[src/rtl/cache_mem_arbiter.sv]
// Round-robin arbiter sharing one 128-bit block memory port between the icache (read) and dcache (read/write-back).
// Latency: request to ack is 2 cycles plus the number of cycles memory holds MAIN_MEM_BUSY_WAIT high (minimum 3).
// Backpressure: requesters stall on x_BUSY_WAIT until their ack cycle; the arbiter waits on MAIN_MEM_BUSY_WAIT.
module cache_mem_arbiter #(
  parameter int ADDR_W = 28,
  parameter int DATA_W = 128
) (
  input  logic              clock,
  input  logic              reset,
  input  logic              I_READ,
  input  logic [ADDR_W-1:0] I_ADDRESS,
  output logic [DATA_W-1:0] I_READ_DATA,
  output logic              I_BUSY_WAIT,
  input  logic              D_READ,
  input  logic              D_WRITE,
  input  logic [ADDR_W-1:0] D_ADDRESS,
  input  logic [DATA_W-1:0] D_WRITE_DATA,
  output logic [DATA_W-1:0] D_READ_DATA,
  output logic              D_BUSY_WAIT,
  output logic              MAIN_MEM_READ,
  output logic              MAIN_MEM_WRITE,
  output logic [ADDR_W-1:0] MAIN_MEM_ADDRESS,
  output logic [DATA_W-1:0] MAIN_MEM_WRITE_DATA,
  input  logic [DATA_W-1:0] MAIN_MEM_READ_DATA,
  input  logic              MAIN_MEM_BUSY_WAIT
);

  typedef enum logic [2:0] {IDLE, I_ACCESS, I_WAIT, D_ACCESS, D_WAIT} state_t;

  state_t            r_state;
  logic              r_last_d;     // 1 when the dcache received the most recent grant
  logic              r_ack_i;
  logic              r_ack_d;
  logic              r_mem_read;
  logic              r_mem_write;
  logic [ADDR_W-1:0] r_mem_addr;
  logic [DATA_W-1:0] r_mem_wdata;
  logic [DATA_W-1:0] r_i_rdata;
  logic [DATA_W-1:0] r_d_rdata;

  logic w_req_i;
  logic w_req_d;
  logic w_elig_i;
  logic w_elig_d;
  logic w_grant_i;
  logic w_grant_d;

  // Raw requests, masking of a requester still in its ack cycle, and the round-robin pick.
  always_comb begin
    w_req_i   = I_READ;
    w_req_d   = D_READ | D_WRITE;
    w_elig_i  = w_req_i & ~r_ack_i;
    w_elig_d  = w_req_d & ~r_ack_d;
    w_grant_i = w_elig_i & (~w_elig_d | r_last_d);
    w_grant_d = w_elig_d & (~w_elig_i | ~r_last_d);
  end

  // Arbitration FSM: latch the granted request, sequence it through memory, pulse the ack.
  always_ff @(posedge clock or posedge reset) begin
    if (reset) begin
      r_state     <= IDLE;
      r_last_d    <= 1'b1;
      r_ack_i     <= 1'b0;
      r_ack_d     <= 1'b0;
      r_mem_read  <= 1'b0;
      r_mem_write <= 1'b0;
      r_mem_addr  <= '0;
      r_mem_wdata <= '0;
      r_i_rdata   <= '0;
      r_d_rdata   <= '0;
    end else begin
      r_ack_i <= 1'b0;
      r_ack_d <= 1'b0;
      case (r_state)
        IDLE: begin
          if (w_grant_i) begin
            r_state     <= I_ACCESS;
            r_mem_read  <= 1'b1;
            r_mem_write <= 1'b0;
            r_mem_addr  <= I_ADDRESS;
            r_last_d    <= 1'b0;
          end else if (w_grant_d) begin
            // A write-back wins over a simultaneous read strobe
            r_state     <= D_ACCESS;
            r_mem_read  <= ~D_WRITE;
            r_mem_write <= D_WRITE;
            r_mem_addr  <= D_ADDRESS;
            r_mem_wdata <= D_WRITE_DATA;
            r_last_d    <= 1'b1;
          end
        end
        // Memory only raises busywait after it samples the strobe, so skip one cycle before watching it
        I_ACCESS: r_state <= I_WAIT;
        I_WAIT: begin
          if (!MAIN_MEM_BUSY_WAIT) begin
            r_mem_read <= 1'b0;
            r_i_rdata  <= MAIN_MEM_READ_DATA;
            r_ack_i    <= 1'b1;
            r_state    <= IDLE;
          end
        end
        D_ACCESS: r_state <= D_WAIT;
        D_WAIT: begin
          if (!MAIN_MEM_BUSY_WAIT) begin
            r_mem_read  <= 1'b0;
            r_mem_write <= 1'b0;
            if (r_mem_read) begin
              r_d_rdata <= MAIN_MEM_READ_DATA;
            end
            r_ack_d <= 1'b1;
            r_state <= IDLE;
          end
        end
        default: r_state <= IDLE;
      endcase
    end
  end

  assign MAIN_MEM_READ       = r_mem_read;
  assign MAIN_MEM_WRITE      = r_mem_write;
  assign MAIN_MEM_ADDRESS    = r_mem_addr;
  assign MAIN_MEM_WRITE_DATA = r_mem_wdata;
  assign I_READ_DATA         = r_i_rdata;
  assign D_READ_DATA         = r_d_rdata;
  // Stall drops only in the ack cycle, when the returned block is valid
  assign I_BUSY_WAIT         = w_req_i & ~r_ack_i;
  assign D_BUSY_WAIT         = w_req_d & ~r_ack_d;

endmodule
[config.mk]
export PLATFORM = ihp-sg13g2
export DESIGN_NAME = cache_mem_arbiter
export DESIGN_NICKNAME = d
export VERILOG_FILES = /design/src/rtl/cache_mem_arbiter.sv
export SDC_FILE = /design/constraint.sdc
export NUM_CORES = 1
export LEC_CHECK = 0
export BUFFER_PORTS_ARGS = -buffer_cell sg13g2_buf_2
export CAP_MARGIN = 20
export CORE_ASPECT_RATIO = 1.5
export CORE_MARGIN = 20
export CORE_UTILIZATION = 45
export DETAILED_ROUTE_END_ITERATION = 10
export GPL_TIMING_DRIVEN = 0
export PLACE_DENSITY = 0.76
export SLEW_MARGIN = 10
export SYNTH_ARGS = -nofsm -noshare
export SYNTH_HDL_FRONTEND = slang
export SYNTH_SLANG_ARGS = --single-unit
[constraint.sdc]
create_clock -name clock -period 21.7 [get_ports clock]
set_clock_uncertainty 0.1 [all_clocks]
set_input_delay 3.255 -clock clock [delete_from_list [all_inputs] [get_ports clock]]
set_output_delay 3.255 -clock clock [all_outputs]
set_load 0.05 [all_outputs]
# --- After elaboration in Yosys (flattened, before gate mapping) ---
# Cells that the tools add are included.
totals:
  register_bits: 420
  inputBits: 318
  out_inout_bits: 416
  wordCells: 62
op_classes:
  eq_ne: 7
  n_mux: 18
  bitwise_logic: 15
  reduce_logical: 12
op_table:
  columns: ["cell", "count"]
  rows:
  - ["$mux W28", 2]
  - ["$pmux W3 S4", 1]
  - ["$reduce_and A3 Y1", 4]
  - ["$mux W1", 10]
  - ["$mux W3", 3]
  - ["$not A1 Y1", 8]
  - ["$eq A3 B2 Y1 const B", 2]
  - ["$reduce_and A2 Y1", 3]
  - ["$reduce_bool A2 Y1", 3]
  - ["$and A1 B1 Y1", 4]
  - ["$ne A2 B2 Y1 const B", 2]
  - ["$pmux W1 S2", 2]
  - ["$eq A3 B1 Y1 const B", 1]
  - ["$eq A3 B3 Y1 const B", 1]
  - ["$logic_not A3 Y1", 1]
  - ["$ne A3 B3 Y1 const B", 1]
  - ["$or A1 B1 Y1", 3]
  - ["$reduce_or A2 Y1", 1]

# --- Logic depth before layout (Yosys ltp) ---
# Gate-level depths: netlist of the first run.
depth:
  ltp_word: 8
  mapped_depth: 8
  mapped_depth_nobuf: 5

# --- Least setup slack after synthesis of the first run ---
# No wires, ideal clock.
synth_path:
  path_kind: "input to output"
  from: "input port D_READ"
  to: "output port D_BUSY_WAIT"
  t_arrival_ns: 3.635
  required_ns: 18.345
  slack_ns: 14.710
  stages: 2
  n_path_buf: 0
  cell_sequence: "nor2_2 > nor2_1"
synth_between:
  elab_chain_cells: 2
synth_rtl:
  columns: ["item", "line_no", "text"]
  rows:
  - ["from (decl)", "14", "input logic D_READ,"]
  - ["$or A1 B1 Y1", "51", "w_req_d = D_READ | D_WRITE;"]
  - ["$and A1 B1 Y1", "127", "assign D_BUSY_WAIT = w_req_d & ~r_ack_d;"]
  - ["to (decl)", "19", "output logic D_BUSY_WAIT,"]
# No other way between the ends.

# --- Worst setup path in the final report of the first run ---
layout_path:
  from: "input port D_WRITE"
  to: "output port D_BUSY_WAIT"
layout_between:
  elab_chain_cells: 2
layout_rtl:
  columns: ["item", "line_no", "text"]
  rows:
  - ["from (decl)", "15", "input logic D_WRITE,"]
  - ["$or A1 B1 Y1", "51", null]
  - ["$and A1 B1 Y1", "127", null]
# No other way between the ends.

==> impl_metrics.env, run 1 <==
export IMPL_critical_path_max_fanout=3
export IMPL_slew_headroom_pct=73.7
export IMPL_post_dr_vias_cell=5.80
export IMPL_post_dp_hpwl_um=64900
export IMPL_detailedRoute_firstIterationViolations=463
export IMPL_synth_net_count=1279
export IMPL_first_global_vias=12200
export IMPL_syn_inst=961
export IMPL_layout_cells_most_common="sg13g2_buf_2"
export IMPL_synth_seq_cells=420
export IMPL_ctsRootBufferMaster="sg13g2_buf_16"
export IMPL_dr_total_vias=10900
export IMPL_globalRoute_totalOverflow=0
export IMPL_place_port_buffers=732
export IMPL_outcome="finished clean"
export IMPL_remaining_drc_errors=0
export IMPL_synth_sequential_area_ratio_pct=68.2
export IMPL_area_delta_synth_final_pct=34.7
export IMPL_max_cap_violations=0
export IMPL_powerDensity_nw_per_um2=91.7
export IMPL_route_detailed_wl_per_inst_um=41.5
export IMPL_fin_setup_tns_ns=0
export IMPL_cts_buffers_inserted=62
export IMPL_crit_slowest_cell="sg13g2_buf_2"
export IMPL_die_width_um=251
export IMPL_routed_wl_um=78000
export IMPL_cellLeakagePower_nw=1990
export IMPL_finalWorstPathRequiredPeriod_ns=7.03
export IMPL_crit_reg2reg_capture="MAIN_MEM_WRITE_DATA[31]$_DFFE_PP0P_"
export IMPL_finish_net_count=2196
export IMPL_max_vdd_ir_drop_v=0.00114
export IMPL_reg2regPathDepth=9
export IMPL_path_common_cell="sg13g2_buf_2"
export IMPL_n_tap_cell=0
export IMPL_first_pass_grt_wire_length_um=107000
export IMPL_layout_common_cells="sg13g2_buf_2, sg13g2_mux2_1, sg13g2_dfrbpq_1"
export IMPL_area_share_of_the_largest_cell_type_after_synthesis_pct=68.2
export IMPL_finalSetupViolations=0
export IMPL_rsz0062_at_grt="no"
export IMPL_postPlaceCellArea_um2=37700
export IMPL_cts_setup_buffers=0
export IMPL_synthDominantAreaCellType="sg13g2_dfrbpq_1"
export IMPL_ctsHoldBuffers=0
export IMPL_netlist_cell_type_count=25
export IMPL_rows=83
export IMPL_h_tree_depth=3
export IMPL_core_area_um2=66300
export IMPL_yosysWarnings=1
export IMPL_launching_point_of_the_worst_reg2reg_path="r_state[1]$_DFFE_PP0P_"
export IMPL_routabilityCongestion=0.639
export IMPL_postCtsResizedCells=0
export IMPL_maxSlewViolCount=0
export IMPL_cp_endpoint_kind="output port"
export IMPL_cts_tree="built"
export IMPL_criticalPathCategory="input pin to output port"
export IMPL_synth_avg_cell_area_um2=31.4
export IMPL_required_time_at_the_worst_slack_endpoint_ns=18.35
export IMPL_setup_worst_path_start_class="input pin"
export IMPL_clk_path_buf_depth=3
export IMPL_r2r_setup_slack_ns=19.46
export IMPL_diodes=0
export IMPL_cell_family_with_the_largest_share_of_critical_path_delay="buffers and inverters"
export IMPL_tightestPinTransition_ns=0.660
export IMPL_report_final_hold_viol_count=0
export IMPL_worstHoldPathCells=1
export IMPL_first_drt_pass_iteration_count=4
export IMPL_critical_path_n_buffers_inverters=2
export IMPL_synth_top_cells_by_area="sg13g2_dfrbpq_1, sg13g2_mux2_1, sg13g2_buf_16"
export IMPL_die_area_um2=89800
export IMPL_ant_nets=0
export IMPL_count_of_pins_on_the_block_boundary=734
export IMPL_crit_path_largest_cell_delay_ns=0.19
export IMPL_syn_cell_area_um2=30200
export IMPL_start_util_pct=45.5
export IMPL_min_path_type="flop to flop"
export IMPL_post_route_cell_area_um2=40600
export IMPL_clkSlewWorstSetupHoldPaths_ns=0.02
export IMPL_antenna_found_initial=1
export IMPL_timing_critical_path_cells="buf_2, nor2_2, nor2_1, buf_2"
export IMPL_drv_fanout=0
export IMPL_worst_ep_arrival_time_ns=3.68
export IMPL_fillers=3032
export IMPL_die_h_um=357
export IMPL_aggregate_global_route_resource_usage_pct=10.9
export IMPL_clock_sink_count=420
export IMPL_final_layout_size_suffix_gt1_share_pct=45.5
export IMPL_worstHoldEndpoint="I_READ_DATA[70]$_DFFE_PP0P_"
export IMPL_clk_latency_ns=0.28
export IMPL_largest_net_degree_at_the_start_of_global_routing=11
export IMPL_maxClockFrequency_ghz=0.142
export IMPL_post_route_period_util_pct=32.4
export IMPL_hold_start="I_READ_DATA[70]$_DFFE_PP0P_"
[worst register-to-register path, stage delays in order, from the launching register on]
cell and delay, ns:
sg13g2_dfrbpq_1 0.18, sg13g2_buf_8 0.09, sg13g2_nor3_2 0.19, sg13g2_and3_1 0.19, sg13g2_buf_8 0.09, sg13g2_buf_16 0.07, sg13g2_buf_1 0.51, sg13g2_buf_16 0.21
sg13g2_buf_1 0.26, sg13g2_mux2_1 0.23
[area by class of cell]
type | instances | area, um2 | share of cell area, %
Timing Repair Buffer | 853 | 7520 | 18.5
Buffer | 55 | 1180 | 2.91
Sequential cell | 420 | 20600 | 50.6
Inverter | 9 | 56.2 | 0.138
Clock inverter | 1 | 10.9 | 0.0268
Clock buffer | 65 | 2950 | 7.26
Multi-Input combinational cell | 477 | 8350 | 20.5
[cells by family after synthesis]
group                  Yosys count  share of synthesized area (%)
AND/OR/NAND/NOR                 26                          0.842
AO/OA/AOI/OAI                   11                          0.361
multiplexers                   440                           26.5
flip-flops                     420                           68.2
buffers and inverters           64                           4.10
[worst max path at each step]
| stage | cells past startpoint | endpoint | startpoint | slack (ns) |
|---|---|---|---|---|
| 2_1_floorplan | 1 | D_READ_DATA[0]$_DFFE_PP0P_ | reset | 11.08 |
| 3_3_place_gp | 2 | MAIN_MEM_ADDRESS[20]$_DFFE_PP0P_ | reset | 8.74 |
| 3_5_place_dp | 4 | D_BUSY_WAIT | D_WRITE | 14.66 |
| 4_1_cts | 4 | D_BUSY_WAIT | D_WRITE | 14.66 |
| 5_1_grt | 4 | D_BUSY_WAIT | D_WRITE | 14.64 |
| 6_report | 4 | D_BUSY_WAIT | D_WRITE | 14.67 |
[metal layers]
metal | part of all wire (%) | vias up | routed length, um | track usage [%]
Metal1 | - | 5602 | - | -
Metal2 | 47 | 5178 | 37000 | 24.0
Metal3 | 51 | 128 | 39800 | 19.7
Metal4 | 1.5 | 2 | 1150 | 0.120
Metal5 | 0.018 | - | 14 | 0
[through the flow]
step / worst slack [ns] / power, W / std cells / hold slack (ns) / utilization (%)
3_3_place_gp: 8.74 / 0.00307 / 1693 / 0.208 / 55.5
4_1_cts: 14.66 / 0.00374 / 1879 / 0.216 / 61.3
3_5_place_dp: 14.66 / 0.00308 / 1813 / 0.208 / 56.9
2_1_floorplan: 11.08 / 0.00265 / 961 / 0.209 / -
6_report: 14.67 / 0.00373 / 1880 / 0.213 / 61.3
5_1_grt: 14.64 / 0.00384 / 1880 / 0.220 / 61.3
[cell usage after synthesis]
| master | count |
|---|---|
| sg13g2_nand4_1 | 1 |
| sg13g2_a21oi_1 | 1 |
| sg13g2_inv_2 | 1 |
| sg13g2_buf_8 | 6 |
| sg13g2_nor2_2 | 1 |
| sg13g2_buf_1 | 2 |
| sg13g2_o21ai_1 | 8 |
| sg13g2_nor2b_1 | 2 |
| sg13g2_mux2_1 | 440 |
| sg13g2_nor3_2 | 1 |
| sg13g2_inv_4 | 1 |
| sg13g2_dfrbpq_1 | 420 |
| sg13g2_a21o_1 | 1 |
| sg13g2_buf_16 | 12 |
| sg13g2_nand2_1 | 7 |
| sg13g2_a221oi_1 | 1 |
| sg13g2_nand3b_1 | 2 |
| sg13g2_and3_1 | 1 |
| sg13g2_inv_1 | 7 |
| sg13g2_nand3_1 | 5 |
| sg13g2_buf_2 | 5 |
| sg13g2_buf_4 | 30 |
| sg13g2_nand2b_1 | 3 |
| sg13g2_nor2_1 | 2 |
| sg13g2_nor4_2 | 1 |
[flip-flops by register name (all words and copies together) (netlist names)]
name	cells
r_ack_i	1
r_ack_d	1
D_READ_DATA	128
I_READ_DATA	128
MAIN_MEM_ADDRESS	28
r_state	3
MAIN_MEM_WRITE	1
r_last_d	1
MAIN_MEM_READ	1
MAIN_MEM_WRITE_DATA	128
[report_power, final]
group | switching [W] | internal [W]
registers | 0.000122 | 0.00154
logic | 0.000874 | 0.000531
clock network | 0.000222 | 0.000435
total | 0.00122 | 0.00251
(Power assumes the default switching activity.)
==> run 2, diff against run 1 <==
ABC_AREA = 1   (was unset)
PLACE_DENSITY = 0.74   (was 0.76)
clock period = 7.25 ns   (was 21.7 ns; I/O delays follow)
==> impl_metrics.env, run 2 <==
export IMPL_routabilityCongestion=0.669
export IMPL_max_cap_violations=0
export IMPL_ctsHoldBuffers=0
export IMPL_tightestPinTransition_ns=0.767
export IMPL_antenna_found_initial=0
export IMPL_ant_nets=0
export IMPL_clk_latency_ns=0.28
export IMPL_worst_ep_arrival_time_ns=1.63
export IMPL_multi_input_area_um2=8200
export IMPL_seqCellArea_um2=20600
export IMPL_total_switching_power_w=0.00403
export IMPL_synth_ff_type="sg13g2_dfrbpq_1"
export IMPL_clk_path_buf_depth=3
export IMPL_final_layout_size_suffix_gt1_share_pct=37.5
export IMPL_die_area_um2=96800
export IMPL_powerDensity_nw_per_um2=254
export IMPL_internal_power_w=0.00709
export IMPL_post_dp_hpwl_um=80600
export IMPL_cellLeakagePower_nw=2100
export IMPL_diodes=0
export IMPL_die_width_um=261
export IMPL_criticalPathCategory="input pin to output port"
export IMPL_die_h_um=371
export IMPL_slew_headroom_pct=69.4
export IMPL_syn_cell_area_um2=32900
export IMPL_start_util_pct=45.9
export IMPL_rsz0062_at_grt="no"
export IMPL_aggregate_global_route_resource_usage_pct=12.8
export IMPL_fin_setup_tns_ns=0
export IMPL_remaining_drc_errors=0
export IMPL_most_instantiated_library_cell_after_synthesis="sg13g2_dfrbpq_1"
export IMPL_post_route_period_util_pct=38.9
export IMPL_drv_fanout=0
export IMPL_sequentialPowerShare_pct=44.5
export IMPL_synth_avg_cell_area_um2=18.6
export IMPL_path_common_cell="sg13g2_buf_2"
export IMPL_area_share_of_the_largest_cell_type_after_synthesis_pct=62.6
export IMPL_netlist_cell_type_count=22
export IMPL_dr_total_vias=15800
export IMPL_setup_worst_path_start_class="input pin"
export IMPL_maxClockFrequency_ghz=0.355
export IMPL_clkSlewWorstSetupHoldPaths_ns=0.02
export IMPL_syn_inst=1764
export IMPL_timing_critical_path_cells="buf_2, nand2_1, inv_1, buf_1, buf_2"
export IMPL_required_time_at_the_worst_slack_endpoint_ns=6.06
export IMPL_min_path_type="flop to flop"
export IMPL_h_tree_depth=3
export IMPL_finish_net_count=3051
export IMPL_synth_top_cells_by_area="sg13g2_dfrbpq_1, sg13g2_o21ai_1, sg13g2_inv_1"
export IMPL_clockPowerShare_pct=17.9
export IMPL_outcome="finished clean"
export IMPL_postCtsResizedCells=0
export IMPL_largest_net_degree_at_the_start_of_global_routing=9
export IMPL_ctsRootBufferMaster="sg13g2_buf_16"
export IMPL_synth_net_count=2082
export IMPL_layout_common_cells="sg13g2_buf_2, sg13g2_dfrbpq_1, sg13g2_inv_1"
export IMPL_cp_endpoint_kind="output port"
export IMPL_count_of_pins_on_the_block_boundary=734
export IMPL_detailedRoute_firstIterationViolations=697
export IMPL_routed_wl_um=97000
export IMPL_synthDominantAreaCellType="sg13g2_dfrbpq_1"
export IMPL_area_delta_synth_final_pct=33.0
export IMPL_synth_sequential_area_ratio_pct=62.6
export IMPL_cts_buffers_inserted=62
export IMPL_finalWorstPathRequiredPeriod_ns=2.82
export IMPL_synth_cells_most_frequent="sg13g2_dfrbpq_1, sg13g2_inv_1, sg13g2_o21ai_1"
export IMPL_crit_slowest_cell="sg13g2_buf_2"
export IMPL_post_layout_total_power_w=0.0111
export IMPL_layout_cells_most_common="sg13g2_buf_2"
export IMPL_n_tap_cell=0
export IMPL_clock_sink_count=420
export IMPL_first_global_vias=16500
export IMPL_cts_tree="built"
export IMPL_fillers=3580
export IMPL_yosysWarnings=1
export IMPL_first_pass_grt_wire_length_um=137000
export IMPL_route_detailed_wl_per_inst_um=35.5
export IMPL_synth_seq_cells=420
export IMPL_rows=86
export IMPL_maxSlewViolCount=0
export IMPL_post_dr_vias_cell=5.79
export IMPL_p_comb_share_pct=37.6
export IMPL_first_drt_pass_iteration_count=5
export IMPL_crit_path_largest_cell_delay_ns=0.18
export IMPL_max_vdd_ir_drop_v=0.00338
export IMPL_cts_setup_buffers=0
export IMPL_core_area_um2=71600
export IMPL_critical_path_max_fanout=5
export IMPL_sw_frac_of_total_pct=36.2
export IMPL_place_port_buffers=733
export IMPL_finalSetupViolations=0
export IMPL_report_final_hold_viol_count=0
export IMPL_globalRoute_totalOverflow=0
[run 2: changes by cell type after synthesis, moves of 58 or more]
| cell | change |
|---|---|
| sg13g2_nand3_1 | +58 |
| sg13g2_nand2_1 | +195 |
| sg13g2_nand2_2 | +122 |
| sg13g2_nor2_1 | +130 |
| sg13g2_inv_1 | +285 |
| sg13g2_mux2_1 | -440 |
| sg13g2_o21ai_1 | +251 |
| sg13g2_a21oi_1 | +131 |
[run 2: kinds of logic after synthesis]
| logic type | after synthesis | share of synthesized area [%] |
|---|---|---|
| flip-flops | 420 | 62.6 |
| AO/OA/AOI/OAI | 392 | 10.8 |
| buffers and inverters | 400 | 12.5 |
| AND/OR/NAND/NOR | 552 | 14.1 |
[run 2: worst max-delay path, delay by kind of cell]
| family | cells | cell delay [ns] |
|---|---|---|
| buffers and inverters | 4 | 0.47 |
| AND/OR/NAND/NOR | 1 | 0.07 |
[run 2: cell type report]
cell class | instances | share of cell area, %
multi-input cells | 944 | 18.7
repair buffers | 905 | 18.1
inverters | 296 | 3.71
clock buffers | 65 | 6.74
plain buffers | 104 | 5.70
clock inverters | 1 | 0.0249
flip-flops and latches | 420 | 47.0
[run 2: power groups by stage]
stage	Clock, W	Sequential (W)	Combinational, W
2_1_floorplan	0	0.00655	0.00107
3_3_place_gp	0	0.00497	0.00399
3_5_place_dp	0	0.00495	0.00416
4_1_cts	0.00200	0.00494	0.00417
5_1_grt	0.00208	0.00501	0.00441
6_report	0.00200	0.00495	0.00418
[run 2: stage by stage]
| step | cell area (um2) | setup slack, ns | hold WS (ns) | cells | utilization, % |
|---|---|---|---|---|---|
| after floorplan | 32900 | 2.30 | 0.172 | 1764 | - |
| after global placement | 39500 | 0.791 | 0.175 | 2497 | 55.2 |
| after detailed placement | 40800 | 4.30 | 0.180 | 2669 | 56.9 |
| after CTS | 43700 | 4.44 | 0.189 | 2735 | 61.1 |
| after global routing | 43700 | 4.40 | 0.198 | 2735 | 61.1 |
| final | 43700 | 4.43 | 0.187 | 2735 | 61.1 |
[run 2: path summary, 6_finish.rpt]
kind / from / end / slack [ns] / cells past startpoint
worst max-delay path: I_READ / I_BUSY_WAIT / 4.43 / 5
worst min-delay path: D_READ_DATA[62]$_DFFE_PP0P_ / D_READ_DATA[62]$_DFFE_PP0P_ / 0.19 / 2
worst max register to register: r_state[1]$_DFFE_PP0P_ / D_READ_DATA[10]$_DFFE_PP0P_ / 5.13 / 12
worst min register to register: D_READ_DATA[62]$_DFFE_PP0P_ / D_READ_DATA[62]$_DFFE_PP0P_ / 0.19 / 2
max in group asynchronous: reset / MAIN_MEM_WRITE_DATA[120]$_DFFE_PP0P_ / 4.93 / 7
min in group asynchronous: reset / r_state[1]$_DFFE_PP0P_ / 1.31 / 4
[run 2: layer usage]
layer / vias to the layer above / routed length [um] / global-route usage, %
Metal4: 6 / 2600 / 0.330
Metal2: 7706 / 44300 / 27.9
Metal1: 7794 / - / -
Metal5: - / 108 / 0
Metal3: 336 / 50100 / 23.3
==> run 3, diff against run 2 <==
ABC_AREA = 0   (was 1)
PLACE_DENSITY = 0.76   (was 0.74)
clock period = 2.7 ns   (was 7.25 ns; I/O delays follow)
==> impl_metrics.env, run 3 (synthesized netlist as in run 1, its figures left out) <==
export IMPL_pre_cts_ws_ns=0.304
export IMPL_outcome="finished clean"
export IMPL_antenna_found_initial=0
export IMPL_finish_net_count=2197
export IMPL_finalSetupViolations=0
export IMPL_criticalPathCategory="flop to flop"
export IMPL_utilization_pct=61.3
export IMPL_slew_headroom_pct=71.8
export IMPL_max_cap_violations=0
export IMPL_ant_nets=0
export IMPL_diodes=0
export IMPL_grt_util_metal4_pct=0.220
export IMPL_die_area_um2=89800
export IMPL_required_time_at_the_worst_slack_endpoint_ns=2.76
export IMPL_route_detailed_wl_per_inst_um=40.9
export IMPL_h_tree_depth=3
export IMPL_setup_worst_path_start_class="flop"
export IMPL_first_pass_grt_wire_length_um=106000
export IMPL_final_layout_size_suffix_gt1_share_pct=45.6
export IMPL_die_width_um=251
export IMPL_post_dr_vias_cell=5.87
export IMPL_launching_point_of_the_worst_reg2reg_path="r_state[1]$_DFFE_PP0P_"
export IMPL_largest_net_degree_at_the_start_of_global_routing=9
export IMPL_cts_setup_buffers=0
export IMPL_aggregate_global_route_resource_usage_pct=10.7
export IMPL_first_drt_pass_iteration_count=5
export IMPL_groute_layer_metal2_usage_pct=24.0
export IMPL_report_final_hold_viol_count=0
export IMPL_critical_path_max_fanout=8
export IMPL_crit_slowest_cell="sg13g2_buf_1"
export IMPL_postPlaceCellArea_um2=37700
export IMPL_most_used_layer_global_route="Metal2"
export IMPL_clk_latency_ns=0.28
export IMPL_dr_total_vias=11100
export IMPL_worst_ep_arrival_time_ns=2.30
export IMPL_maxSlewViolCount=0
export IMPL_postCtsResizedCells=0
export IMPL_layout_cells_most_common="sg13g2_buf_2"
export IMPL_detailedRoute_firstIterationViolations=376
export IMPL_rows=83
export IMPL_area_delta_synth_final_pct=34.8
export IMPL_fillers=3019
export IMPL_core_area_um2=66300
export IMPL_max_vdd_ir_drop_v=0.0102
export IMPL_post_route_cell_area_um2=40600
export IMPL_cts_tree="built"
export IMPL_first_global_vias=12300
export IMPL_routabilityCongestion=0.643
export IMPL_place_port_buffers=732
export IMPL_post_dp_hpwl_um=63800
export IMPL_finalWorstSetupSlack_ns=0.457
export IMPL_timing_critical_path_cells="buf_8, nor3_2, and3_1, buf_8, buf_16, buf_1, buf_16, buf_1, mux2_1"
export IMPL_powerDensity_nw_per_um2=736
export IMPL_cellLeakagePower_nw=1990
export IMPL_layout_common_cells="sg13g2_buf_2, sg13g2_mux2_1, sg13g2_dfrbpq_1"
export IMPL_rsz0062_at_grt="no"
export IMPL_grt_metal3_usage_pct=19.2
export IMPL_clk_path_buf_depth=3
export IMPL_clock_sink_count=420
export IMPL_routed_wl_um=76900
export IMPL_clkSlewWorstSetupHoldPaths_ns=0.03
export IMPL_post_layout_total_power_w=0.0299
export IMPL_n_tap_cell=0
export IMPL_remaining_drc_errors=0
export IMPL_finalWorstPathRequiredPeriod_ns=2.24
export IMPL_globalRoute_totalOverflow=0
export IMPL_drv_fanout=0
export IMPL_cp_endpoint_kind="flop"
export IMPL_die_h_um=357
export IMPL_min_path_type="input pin to flop"
export IMPL_crit_path_largest_cell_delay_ns=0.53
export IMPL_hold_start="D_WRITE_DATA[96]"
export IMPL_start_util_pct=45.5
export IMPL_ctsRootBufferMaster="sg13g2_buf_16"
export IMPL_tightestPinTransition_ns=0.706
export IMPL_count_of_pins_on_the_block_boundary=734
export IMPL_maxClockFrequency_ghz=0.446
export IMPL_post_route_period_util_pct=83.1
export IMPL_ctsHoldBuffers=0
export IMPL_cts_buffers_inserted=62
export IMPL_critPathLaunch="r_state[1]$_DFFE_PP0P_"
[run 3: cell count changes in the layout (fill, tap and decap cells not counted), moves of 12 or more]
cell,change
sg13g2_buf_1,-55
sg13g2_o21ai_1,-251
sg13g2_nand2_1,-195
sg13g2_nand3_1,-58
sg13g2_buf_8,-33
sg13g2_nor2_1,-130
sg13g2_a21oi_1,-131
sg13g2_nand2_2,-122
sg13g2_buf_16,-12
sg13g2_mux2_1,+440
sg13g2_nand2b_1,-25
sg13g2_inv_1,-285
[run 3: critical path: cells and delay by family, from the launching register on]
family | cells | cell delay [ns]
DFF | 1 | 0.18
buffers and inverters | 6 | 1.23
muxes | 1 | 0.22
and+or+nand+nor | 2 | 0.39
[run 3: per-layer routing]
layer   vias to the layer above  wire, um
Metal5                        -         0
Metal4                        0      1470
Metal3                      137     39000
Metal1                     5613         -
Metal2                     5300     36400
[run 3: area by class of cell]
class,count,area [um2],share of cell area [%]
clock buffer,65,2950,7.25
buffer,55,1180,2.91
inverter,9,61.7,0.152
sequential,420,20600,50.6
timing repair buffer,854,7530,18.5
multi-input combinational,477,8350,20.5
clock inverter,1,10.9,0.0268
[run 3: stage by stage]
| step | hold slack [ns] | setup TNS, ns | instances |
|---|---|---|---|
| final | 0.212 | 0 | 1881 |
| after global routing | 0.159 | 0 | 1881 |
| after CTS | 0.162 | 0 | 1881 |
| after detailed placement | 0.209 | 0 | 1815 |
| after global placement | 0.208 | -196.71 | 1693 |
| after floorplan | 0.209 | 0 | 961 |
[run 3: where the power goes]
part	total (W)	internal, W	switching, W
Clock	0.00528	0.00350	0.00178
Sequential	0.0134	0.0124	0.000968
Combinational	0.0113	0.00427	0.00703
Total	0.0299	0.0202	0.00978
[run 3: final timing paths]
| check | to | cells after the start | slack [ns] |
|---|---|---|---|
| hold reg to reg | D_READ_DATA[40]$_DFFE_PP0P_ | 1 | 0.21 |
| hold / removal | MAIN_MEM_WRITE_DATA[96]$_DFFE_PP0P_ | 2 | 0.21 |
| setup / recovery | MAIN_MEM_WRITE_DATA[30]$_DFFE_PP0P_ | 9 | 0.46 |
| min in group asynchronous | D_READ_DATA[122]$_DFFE_PP0P_ | 4 | 0.64 |
| max in group asynchronous | MAIN_MEM_WRITE_DATA[1]$_DFFE_PP0P_ | 8 | 0.92 |
| setup reg to reg | MAIN_MEM_WRITE_DATA[30]$_DFFE_PP0P_ | 9 | 0.46 |
